--- config.mk ---
export PLATFORM = ihp-sg13g2
export DESIGN_NAME = wb_decoder_n
export DESIGN_NICKNAME = d
export VERILOG_FILES = /design/src/rtl/wb_dec_pkg.sv /design/src/rtl/wb_timeout_cnt.sv /design/src/rtl/wb_decoder_n.sv
export SDC_FILE = /design/constraint.sdc
export NUM_CORES = 1
export LEC_CHECK = 0
export ABC_CLOCK_PERIOD_IN_PS = 2900
export BUFFER_PORTS_ARGS = -buffer_cell sg13g2_buf_2
export CAP_MARGIN = 10
export CORE_MARGIN = 25
export CORE_UTILIZATION = 36
export CTS_CLUSTER_DIAMETER = 80
export DETAILED_ROUTE_END_ITERATION = 7
export PLACE_DENSITY = 0.89
export SLEW_MARGIN = 15
export SYNTH_ARGS = -nofsm -noshare
export SYNTH_HDL_FRONTEND = slang
export SYNTH_SLANG_ARGS = --single-unit
--- constraint.sdc ---
create_clock -name clk -period 2.9 [get_ports clk]
set_clock_uncertainty 0.1 [all_clocks]
set_input_delay 0 -clock clk [delete_from_list [all_inputs] [get_ports clk]]
set_output_delay 0 -clock clk [all_outputs]
set_load 0.005 [all_outputs]
--- src/rtl/wb_dec_pkg.sv ---
// wb_dec_pkg: shared types and constants for the N-slave Wishbone decoder.
// Holds the FSM state encoding, the error-cause codes and a clog2 helper
// that is usable in parameter expressions.
package wb_dec_pkg;

   // Decoder FSM states (2-bit encoding, also visible on dbg_state_o)
   typedef enum logic [1:0] {
      IDLE = 2'd0,
      BUSY = 2'd1,
      ERR  = 2'd2
   } state_t;

   // Error causes reported by the optional capture registers
   localparam logic [1:0] ERR_NONE     = 2'b00;
   localparam logic [1:0] ERR_UNMAPPED = 2'b01;
   localparam logic [1:0] ERR_TIMEOUT  = 2'b10;

   // Ceiling log2; clog2(1) = 0
   function automatic int clog2(input int value);
      int res;
      int v;
      res = 0;
      v   = value - 1;
      while (v > 0) begin
         res = res + 1;
         v   = v >> 1;
      end
      return res;
   endfunction

endpackage

--- src/rtl/wb_timeout_cnt.sv ---
// wb_timeout_cnt: saturating watchdog counter for the decoder BUSY phase.
// i_clr has priority over i_en. o_expired flags the last allowed cycle
// (count == TIMEOUT-1) so the FSM can leave on the same edge.
module wb_timeout_cnt
   import wb_dec_pkg::*;
#(
   parameter int TIMEOUT = 255
) (
   input  logic clk,
   input  logic rst,
   input  logic i_clr,
   input  logic i_en,
   output logic o_expired
);

   localparam int CW = clog2(TIMEOUT + 1);
   localparam logic [CW-1:0] LAST = CW'(TIMEOUT - 1);
   localparam logic [CW-1:0] SAT  = CW'(TIMEOUT);

   logic [CW-1:0] r_cnt;

   // Count enabled cycles; stop at TIMEOUT instead of wrapping
   always_ff @(posedge clk or posedge rst) begin
      if (rst) begin
         r_cnt <= '0;
      end else if (i_clr) begin
         r_cnt <= '0;
      end else if (i_en && (r_cnt != SAT)) begin
         r_cnt <= r_cnt + CW'(1);
      end
   end

   assign o_expired = (r_cnt == LAST);

endmodule

--- src/rtl/wb_decoder_n.sv ---
// wb_decoder_n: single-master, NS-slave Wishbone classic interconnect.
// The top DEC_W address bits select a slave by tag (lowest index wins on
// overlap); the chosen index is latched for the whole transfer. Unmapped
// addresses and slaves that stay silent for TIMEOUT BUSY cycles get a
// one-cycle m_err_o.
// Optional build macro: WB_DEC_ERR_CAPTURE_EN adds err_adr_o/err_code_o.
//
// Handshake: a request is m_cyc_i & m_stb_i held by the master until it
// sees m_ack_o or m_err_o (never both); the selected slave completes with
// s_ack_i[idx], which is passed straight through while m_stb_i is high.
module wb_decoder_n
   import wb_dec_pkg::*;
#(
   parameter int               NS      = 4,
   parameter int               AW      = 32,
   parameter int               DW      = 32,
   parameter int               SW      = 4,
   parameter int               DEC_W   = 4,
   parameter logic [NS*DEC_W-1:0] BASE = {4'h3, 4'h2, 4'h1, 4'h0},
   parameter int               TIMEOUT = 255
) (
   input  logic             clk,
   input  logic             rst,
   input  logic [AW-1:0]    m_adr_i,
   input  logic [DW-1:0]    m_dat_i,
   output logic [DW-1:0]    m_dat_o,
   input  logic             m_we_i,
   input  logic [SW-1:0]    m_sel_i,
   input  logic             m_stb_i,
   input  logic             m_cyc_i,
   output logic             m_ack_o,
   output logic             m_err_o,
   output logic [AW-1:0]    s_adr_o,
   output logic [DW-1:0]    s_dat_o,
   output logic             s_we_o,
   output logic [SW-1:0]    s_sel_o,
   input  logic [NS*DW-1:0] s_dat_i,
   input  logic [NS-1:0]    s_ack_i,
   output logic [NS-1:0]    s_stb_o,
   output logic [NS-1:0]    s_cyc_o,
`ifdef WB_DEC_ERR_CAPTURE_EN
   output logic [AW-1:0]    err_adr_o,
   output logic [1:0]       err_code_o,
`endif
   output logic [1:0]       dbg_state_o
);

   localparam int IW = (NS > 1) ? clog2(NS) : 1;

   state_t        r_state;
   state_t        w_state_nxt;
   logic [IW-1:0] r_idx;
   logic [IW-1:0] w_dec_idx;
   logic          w_hit;
   logic          w_req;
   logic          w_ack;
   logic          w_expired;

   // Request/address path is shared by all slaves
   assign s_adr_o = m_adr_i;
   assign s_dat_o = m_dat_i;
   assign s_we_o  = m_we_i;
   assign s_sel_o = m_sel_i;

   assign w_req       = m_cyc_i & m_stb_i;
   assign w_ack       = s_ack_i[r_idx] & m_stb_i;
   assign dbg_state_o = r_state;

   // Tag match; scanning downward lets the lowest matching slave win
   always_comb begin
      w_hit     = 1'b0;
      w_dec_idx = '0;
      for (int k = NS - 1; k >= 0; k--) begin
         if (m_adr_i[AW-1 -: DEC_W] == BASE[k*DEC_W +: DEC_W]) begin
            w_hit     = 1'b1;
            w_dec_idx = IW'(k);
         end
      end
   end

   // Watchdog runs only while BUSY and no ack is seen
   wb_timeout_cnt #(
      .TIMEOUT (TIMEOUT)
   ) u_timeout (
      .clk       (clk),
      .rst       (rst),
      .i_clr     (r_state != BUSY),
      .i_en      ((r_state == BUSY) && !w_ack),
      .o_expired (w_expired)
   );

   // State register
   always_ff @(posedge clk or posedge rst) begin
      if (rst) begin
         r_state <= IDLE;
      end else begin
         r_state <= w_state_nxt;
      end
   end

   // Latch the decoded slave when a mapped request is accepted
   always_ff @(posedge clk or posedge rst) begin
      if (rst) begin
         r_idx <= '0;
      end else if ((r_state == IDLE) && w_req && w_hit) begin
         r_idx <= w_dec_idx;
      end
   end

   // Next state and all master/slave handshake outputs
   always_comb begin
      w_state_nxt = r_state;
      s_stb_o     = '0;
      s_cyc_o     = '0;
      m_ack_o     = 1'b0;
      m_err_o     = 1'b0;
      m_dat_o     = '0;
      case (r_state)
         IDLE: begin
            if (w_req) begin
               w_state_nxt = w_hit ? BUSY : ERR;
            end
         end
         BUSY: begin
            s_cyc_o[r_idx] = m_cyc_i;
            s_stb_o[r_idx] = m_stb_i;
            m_dat_o        = s_dat_i[r_idx*DW +: DW];
            m_ack_o        = w_ack;
            // Abort beats ack, and ack beats a simultaneous timeout
            if (!m_cyc_i) begin
               w_state_nxt = IDLE;
            end else if (w_ack) begin
               w_state_nxt = IDLE;
            end else if (w_expired) begin
               w_state_nxt = ERR;
            end
         end
         ERR: begin
            m_err_o     = 1'b1;
            w_state_nxt = IDLE;
         end
         default: begin
            w_state_nxt = IDLE;
         end
      endcase
   end

`ifdef WB_DEC_ERR_CAPTURE_EN
   logic [AW-1:0] r_err_adr;
   logic [1:0]    r_err_code;

   // Record address and cause on every entry to ERR
   always_ff @(posedge clk or posedge rst) begin
      if (rst) begin
         r_err_adr  <= '0;
         r_err_code <= ERR_NONE;
      end else if ((w_state_nxt == ERR) && (r_state != ERR)) begin
         r_err_adr  <= m_adr_i;
         r_err_code <= (r_state == BUSY) ? ERR_TIMEOUT : ERR_UNMAPPED;
      end
   end

   assign err_adr_o  = r_err_adr;
   assign err_code_o = r_err_code;
`endif

endmodule

==> results of run 1 <==
[worst min-delay path, stage by stage]
cell and delay, ps:
buf_2 60, or3_1 130, o21ai_1 60
[power by group through the flow]
stage	registers, mW	logic, mW	clock network (mW)
3_3_place_gp	0.241	0.447	0
2_1_floorplan	0.240	0.369	0
6_report	0.239	0.535	0.0723
3_5_place_dp	0.242	0.459	0
5_1_grt	0.240	0.563	0.0820
4_1_cts	0.239	0.527	0.0746
[metrics by stage]
| step | std cells | hold slack [ps] | utilization (%) | setup WS [ps] |
|---|---|---|---|---|
| floorplan | 227 | -46.5 | - | 1830 |
| global placement | 350 | -100 | 50.3 | 1450 |
| detailed placement | 350 | -100 | 50.3 | 1380 |
| CTS | 422 | 24.1 | 63.1 | 1190 |
| global route | 422 | 21.5 | 63.1 | 1080 |
| finish | 422 | 12.2 | 63.1 | 1180 |
[layout make-up]
class	instances	area share, %
multi-input combinational	124	37.1
inverter	7	0.659
sequential	12	10.2
timing repair buffer	276	51.3
clock buffer	3	0.753
[state kept, by name (all words and copies together) (netlist names)]
register         cells
r_idx                2
u_timeout.r_cnt      8
dbg_state_o          2
[final timing paths]
| check | end | start |
|---|---|---|
| max | m_dat_o[25] | r_idx[0] |
| min | dbg_state_o[0] | m_adr_i[31] |
| max reg2reg | dbg_state_o[1] | r_idx[1] |
| min reg2reg | u_timeout.r_cnt[3] | u_timeout.r_cnt[3] |
| max in group asynchronous | u_timeout.r_cnt[2] | rst |
| min in group asynchronous | dbg_state_o[1] | rst |
[placed cells by master (no fill, tap or decap), drive strengths merged]
cell,netlist,layout
a22oi,1,1
dlygate4sd3,0,69
mux2,3,3
mux4,33,33
and4,5,5
a21oi,4,4
o21ai,2,2
xnor2,1,1
buf,84,210
nand3,3,3
or3,1,1
nor3,5,5
and3,1,1
dfrbpq,12,12
nand2b,4,4
inv,7,7
nand2,6,6
a221oi,2,2
and2,35,35
nor2,11,11
nand4,6,6
nor2b,1,1
[kinds of logic (layout without fill, tap and decap cells)]
group / Yosys count / count (layout) / synth area share [%]
compound gates: 9 / 9 / 2.75
flops: 12 / 12 / 17.2
buf+inv: 91 / 286 / 20.3
mux: 36 / 36 / 38.3
simple gates: 78 / 78 / 21.1
xor+xnor: 1 / 1 / 0.424
[metal layers]
| metal | vias up | GRT usage [%] | wire length, um |
|---|---|---|---|
| Metal2 | 1233 | 27.8 | 9980 |
| Metal5 | - | 0 | 7 |
| Metal3 | 100 | 17.4 | 8540 |
| Metal1 | 1174 | - | - |
| Metal4 | 4 | 0.211 | 585 |
==> impl_metrics.yaml, run 1 <==
outcome:
  status: "completed"
finish:
  multiInputGateArea_mm2: 0.00214
  seq_area_um2: 588
  synthToLayoutAreaGrowth_pct: 68.7
  finalNetCount: 629
  drive_above_1_share_pct: 45.0
  antennaDiodeCount: 0
  fillerInstances: 459
  final_cell_area_mm2: 0.00578
floorplan:
  die_h_um: 148
  ioPinCount: 318
  dieArea_mm2: 0.0218
  die_w_um: 148
  rows: 25
  start_util_pct: 37.4
  coreArea_mm2: 0.00916
  nWellTaps: 0
route:
  drc: 0
  route.vias.total: 2511
  ant_nets: 0
  drt_wl_total_mm: 19.1
  first_pass_iters: 4
  drt-wirelength-per-cell_um: 45.3
  vias_per_cell: 5.95
  drt-initial-drc-count: 140
critical_path:
  end_kind: "output pin"
  path_delay_family: "buffers and inverters"
  rrSetupSlack_ps: 1320
  critPathKind: "reg2out"
  path_cells: "buf_1, buf_1, mux4_1, and2_1, buf_2"
  worstPathMaxFanout: 8
  startpoint_type: "flip-flop"
  crit_cells: 5
  cp_common_cell: "buf_1"
  cp.arrival_ps: 1620
  critical_path.slowest_cell: "buf_1"
  max_stage_delay_ps: 420
  worstRegToRegCells: 6
  crit_buf_inv: 3
  cp_data_required_time_ps: 2800
timing:
  relSlewSlack_pct: 83.6
  finalMaxSlewViolations: 0
  fanout_violations: 0
  setup_violations: 0
  setup_tns_ps: 0
  fmax_mhz: 582
  worstMarginPinSlew_ps: 412
  post-route-period-util_pct: 59.3
  final_hold_viol_count: 0
  period_minus_slack_ps: 1720
  rsz0062_at_grt: "no"
yosys:
  synth_common_cells: "76 x buf_1, 35 x and2_1, 33 x mux4_1"
  synth_top_flop_cell: "dfrbpq_1"
  synth_top_area_share_pct: 36.7
  synth.most_common_cell: "buf_1"
  synth_area_leaders: "mux4_1 37%, dfrbpq_1 17%, buf_1 16%"
  syn_avg_cell_area_um2: 15.1
  synthCells: 227
  ys.warnings.count: 1
  synth-seq-cells: 12
  synth_nets: 432
  synth_area_mm2: 0.00343
  synth_seq_area_share_pct: 17.2
  ys_types: 24
  yosysTopAreaCell: "mux4_1"
clock_network:
  cts_buffer_depth: 2
  cts.sinks: 12
  clkTransAtPathRegs_ps: 40
  cts_tree: "built"
  root_buffer: "buf_4"
  insertion_delay_ps: 170
  cts_setup_buffers: 0
  cts_max_level: 1
  cts_resized: 0
  cts_buffers: 3
  cts_hold_buf: 69
power:
  p_per_area_mw_per_mm2: 147
  p_sw_share_pct: 26.3
  peakVddDrop_mv: 0.932
  power_frac_seq_pct: 28.2
  power.switching_mw: 0.223
  power.total_mw: 0.847
  clockPowerShare_pct: 8.5
  p_int_mw: 0.624
  p_comb_share_pct: 63.2
  leakage_nw: 270
worst_hold_path:
  hold_depth: 3
  hold_class: "in2reg"
place:
  dpl.hpwl_mm: 12.3
  port_buffers: 187
  gp_congestion: 0.628
  placed_area_mm2: 0.00461
job:
  cap_violations: 0
global_routing:
  grt_pass1_vias: 2596
  grt_usage_pct: 11.1
  grt_pass1_wl_mm: 24.9
  antenna_found_initial: 0
  grt_start_max_net_pins: 9
  gr-total-overflow: 0
Note: power is estimated with default switching activity, not from simulation.
==> run 2, diff against run 1 <==
ABC_CLOCK_PERIOD_IN_PS = 1400   (was 2900)
CORE_UTILIZATION = 30   (was 36)
PLACE_DENSITY = 0.79   (was 0.89)
clock period = 1.4 ns   (was 2.9 ns; I/O delays follow)
==> run 2 against run 1 <==
Net effect:
- setup slack got worse by 1100 ps
- sequential cell count did not move
- critical path depth stayed put
- sequential power rose by 110%
- critical endpoint is now m_dat_o[31]
==> impl_metrics.yaml, run 2 (synthesis results as in run 1) <==
outcome:
  status: "completed"
critical_path:
  critPathKind: "reg2out"
  rrSetupSlack_ps: 140
  rr_endpoint: "u_timeout.r_cnt[2]"
  path_delay_family: "buffers and inverters"
  worstRegToRegCells: 5
  max_stage_delay_ps: 270
  path_cells: "buf_2, buf_1, mux4_1, and2_1, buf_2"
  crit_buf_inv: 3
  worstPathMaxFanout: 8
  cp.arrival_ps: 1210
  end_kind: "output pin"
  critical_path.slowest_cell: "dfrbpq_1"
  cp_common_cell: "buf_2"
  startpoint_type: "flip-flop"
  timing.rr.start: "r_idx[1]"
  cp_data_required_time_ps: 1300
finish:
  multiInputGateArea_mm2: 0.00214
  final_cells: 434
  synthToLayoutAreaGrowth_pct: 72.2
  final_common_cell: "buf_2"
  antennaDiodeCount: 0
  largest_register_ffs: 8
  seq_area_um2: 588
  fillerInstances: 589
  mostFrequentLayoutCells: "191 x buf_2, 71 x dlygate4sd3_1, 35 x and2_1"
  drive_above_1_share_pct: 44.9
  max_flop_register: "u_timeout.r_cnt"
  final_cell_area_mm2: 0.00590
  finalNetCount: 641
floorplan:
  dieArea_mm2: 0.0246
  coreArea_mm2: 0.0108
  start_util_pct: 31.7
  ioPinCount: 318
  rows: 27
  die_w_um: 157
  nWellTaps: 0
  die_h_um: 157
timing:
  setup_violations: 0
  setup_tns_ps: 0
  relSlewSlack_pct: 89.9
  period_minus_slack_ps: 1310
  final_hold_viol_count: 0
  post-route-period-util_pct: 93.8
  worstMarginPinSlew_ps: 254
  fmax_mhz: 762
  rsz0062_at_grt: "no"
  finalMaxSlewViolations: 0
  fanout_violations: 0
global_routing:
  grt_usage_pct: 9.80
  grt_pass1_vias: 2565
  grt_pass1_wl_mm: 24.7
  antenna_found_initial: 0
  gr-total-overflow: 0
  grt_start_max_net_pins: 9
clock_network:
  cts_buffers: 3
  cts_buffer_depth: 2
  cts_tree: "built"
  root_buffer: "buf_4"
  cts_max_level: 1
  clkTransAtPathRegs_ps: 40
  insertion_delay_ps: 170
  cts.sinks: 12
route:
  first_pass_iters: 4
  drt-wirelength-per-cell_um: 44.7
  route.vias.total: 2488
  drt_wl_total_mm: 19.4
  ant_nets: 0
  drc: 0
  vias_per_cell: 5.73
  drt-initial-drc-count: 179
place:
  placed_area_mm2: 0.00466
  port_buffers: 187
  place_inst: 357
  gp_congestion: 0.627
  dpl.hpwl_mm: 12.4
power:
  leakage_nw: 368
  peakVddDrop_mv: 5.94
  p_per_area_mw_per_mm2: 300
worst_hold_path:
  hold_class: "in2async"
job:
  cap_violations: 0
-- run 2: cell count changes in the layout (fill, tap and decap cells not counted), sizes merged --
cell	delta
dlygate4sd3	+2
buf	+10
-- run 2: what timing repair did --
| action | 4_1_cts | 5_1_grt |
|---|---|---|
| endpoints found under the setup margin | 4 | 22 |
| pin swaps | 0 | 1 |
| endpoints found under the hold margin | 69 | 0 |
| setup buffers | 0 | 3 |
| gates resized for setup | 2 | 3 |
| hold buffers | 71 | 0 |
-- run 2: cell type report --
type	count	area share, %
Inverter	7	0.646
Multi-Input combinational cell	124	36.3
Sequential cell	12	9.96
Clock buffer	3	0.738
Timing Repair Buffer	288	52.3
-- run 2: stage by stage --
stage / power [mW] / setup slack [ps] / hold slack [ps] / util [%]
after floorplan: 1.26 / 327 / -46.5 / -
after global placement: 1.44 / 167 / -100 / 43.1
after detailed placement: 1.47 / 107 / -100 / 43.1
after CTS: 1.76 / 13.6 / 9.10 / 54.2
after global routing: 1.85 / 3.08 / 15.6 / 54.5
final: 1.77 / 86.9 / 8.98 / 54.5
-- run 2: routing by layer --
metal   routed length, um  track usage [%]
Metal2               9920             24.1
Metal3               8680             15.6
Metal4                772            0.488
Metal5                  0                0
-- run 2: where the power goes --
group | switching [mW] | total [mW] | internal, mW
Combinational | 0.372 | 1.12 | 0.747
Sequential | 0.0176 | 0.503 | 0.485
Clock | 0.0716 | 0.151 | 0.0789
-- run 2: how the worst max path moves through the flow --
stage               slack, ps  cells past startpoint                 end      from
finish                     90                      5         m_dat_o[31]  r_idx[1]
global route                3                      5         m_dat_o[31]  r_idx[1]
CTS                        10                      5          m_dat_o[7]  r_idx[0]
detailed placement        110                      5  u_timeout.r_cnt[1]  r_idx[1]
global placement          170                      5  u_timeout.r_cnt[1]  r_idx[1]
floorplan                 330                      5  u_timeout.r_cnt[2]  r_idx[1]
==> run 3, diff against run 2 <==
CAP_MARGIN = unset   (was 10)
CORE_UTILIZATION = 25   (was 30)
PLACE_DENSITY = 0.67   (was 0.79)
==> run 3 against run 2 <==
Net effect:
- hold slack gained 19 ps
- die area grew 13%
- non-clock buffer count shrank 5
==> impl_metrics.yaml, run 3 (synthesis results as in run 1) <==
route:
  vias_per_cell: 5.71
  drt-initial-drc-count: 152
  first_pass_iters: 4
  drc: 0
  drt_wl_total_mm: 19.0
  ant_nets: 0
  route.vias.total: 2448
  drt-wirelength-per-cell_um: 44.3
power:
  power.switching_mw: 0.454
  peakVddDrop_mv: 3.18
  p_comb_share_pct: 63.3
  p_per_area_mw_per_mm2: 300
  p_sw_share_pct: 25.8
  leakage_nw: 517
  clockPowerShare_pct: 8.6
  p_int_mw: 1.30
  power_frac_seq_pct: 28.1
finish:
  final_cells: 429
  fillerInstances: 784
  antennaDiodeCount: 0
  max_flop_register: "u_timeout.r_cnt"
  final_common_cell: "buf_2"
  largest_register_ffs: 8
  mostFrequentLayoutCells: "193 x buf_2, 71 x dlygate4sd3_1, 35 x and2_1"
  finalNetCount: 636
  drive_above_1_share_pct: 45.9
  utilization_pct: 44.4
  synthToLayoutAreaGrowth_pct: 71.2
floorplan:
  rows: 30
  die_w_um: 167
  start_util_pct: 25.9
  ioPinCount: 318
  coreArea_mm2: 0.0132
  nWellTaps: 0
  dieArea_mm2: 0.0279
  die_h_um: 167
place:
  port_buffers: 187
  dp_slack_ps: 237
  place_inst: 355
  dpl.hpwl_mm: 12.8
  gp_congestion: 0.616
timing:
  post-route-period-util_pct: 93.9
  setup_tns_ps: 0
  setup_slack_ps: 86.0
  rsz0062_at_grt: "no"
  relSlewSlack_pct: 90.0
  fmax_mhz: 761
  whs_ps: 27.6
  finalMaxSlewViolations: 0
  final_hold_viol_count: 0
  worstMarginPinSlew_ps: 250
  period_minus_slack_ps: 1310
  fanout_violations: 0
  setup_violations: 0
clock_network:
  clkTransAtPathRegs_ps: 50
  cts_tree: "built"
  cts_max_level: 1
  cts_buffers: 3
  cts.sinks: 12
  root_buffer: "buf_4"
  cts_buffer_depth: 2
  cts_setup_buffers: 0
  insertion_delay_ps: 170
critical_path:
  crit_buf_inv: 3
  worstPathMaxFanout: 8
  rrSetupSlack_ps: 210
  worstRegToRegCells: 5
  cp_common_cell: "buf_2"
  critical_path.slowest_cell: "mux4_1"
  end_kind: "output pin"
  startpoint_type: "flip-flop"
  path_cells: "buf_2, buf_2, mux4_1, and2_1, buf_2"
  max_stage_delay_ps: 290
  path_delay_family: "buffers and inverters"
  timing.rr.start: "r_idx[1]"
  cp_data_required_time_ps: 1300
  critPathKind: "reg2out"
  rr_endpoint: "u_timeout.r_cnt[1]"
  cp.arrival_ps: 1210
job:
  cap_violations: 0
outcome:
  status: "completed"
global_routing:
  grt_pass1_vias: 2676
  grt_pass1_wl_mm: 25.5
  antenna_found_initial: 0
  grt_start_max_net_pins: 9
  gr-total-overflow: 0
  grt_usage_pct: 8.60
worst_hold_path:
  hold_class: "in2reg"
  hold_depth: 3
  hold_end: "dbg_state_o[0]"
  hold_start: "m_adr_i[30]"
==> run 3: changes by cell type in the layout (fill, tap and decap cells not counted) <==
cell,previous run,this run
buf_1,25,18
buf_2,191,193
==> run 3: layout make-up <==
class                           instances  area, um^2  area share [%]
Multi-Input combinational cell        124        2140            36.5
Clock buffer                            3        43.5           0.742
Inverter                                7        38.1           0.649
Timing Repair Buffer                  283        3060            52.1
Sequential cell                        12         588            10.0
==> run 3: metrics by stage <==
step           area, um^2  power [mW]
5_1_grt              5870        1.84
3_3_place_gp         4660        1.45
3_5_place_dp         4660        1.47
6_report             5870        1.76
4_1_cts              5870        1.76
2_1_floorplan        3430        1.26
==> run 3: layer usage <==
| layer | global-route usage [%] | vias to the layer above | wire [um] |
|---|---|---|---|
| Metal5 | 0 | - | 0 |
| Metal4 | 0.367 | 0 | 693 |
| Metal3 | 13.5 | 85 | 8370 |
| Metal2 | 21.4 | 1172 | 9940 |
| Metal1 | - | 1191 | - |
==> run 3: what timing repair did <==
| item | in CTS | in global routing |
|---|---|---|
| gates resized for setup | 0 | 1 |
| hold buffers | 71 | 0 |
| endpoints found under the setup margin | 0 | 1 |
| hold endpoints to repair | 68 | 0 |
==> run 3: worst register-to-register path: stages (launching register included) <==
cell and delay (ps):
dfrbpq_1 200, mux4_1 240, a22oi_1 200, buf_1 150, nand4_1 120, nand2b_1 50
==> run 3: worst max path at each step <==
stage                         from                 end  cells after the start
after floorplan           r_idx[1]  u_timeout.r_cnt[2]                      5
after global placement    r_idx[1]  u_timeout.r_cnt[1]                      5
after detailed placement  r_idx[1]  u_timeout.r_cnt[1]                      5
after CTS                 r_idx[0]         m_dat_o[31]                      5
after global routing      r_idx[1]          m_dat_o[1]                      5
final                     r_idx[0]         m_dat_o[31]                      5
==> run 3: power groups by stage <==
stage	Sequential, mW	Combinational [mW]	Clock, mW
after global routing	0.494	1.18	0.167
after floorplan	0.497	0.765	0
after detailed placement	0.499	0.968	0
after CTS	0.493	1.11	0.154
after global placement	0.499	0.948	0
final	0.493	1.11	0.152
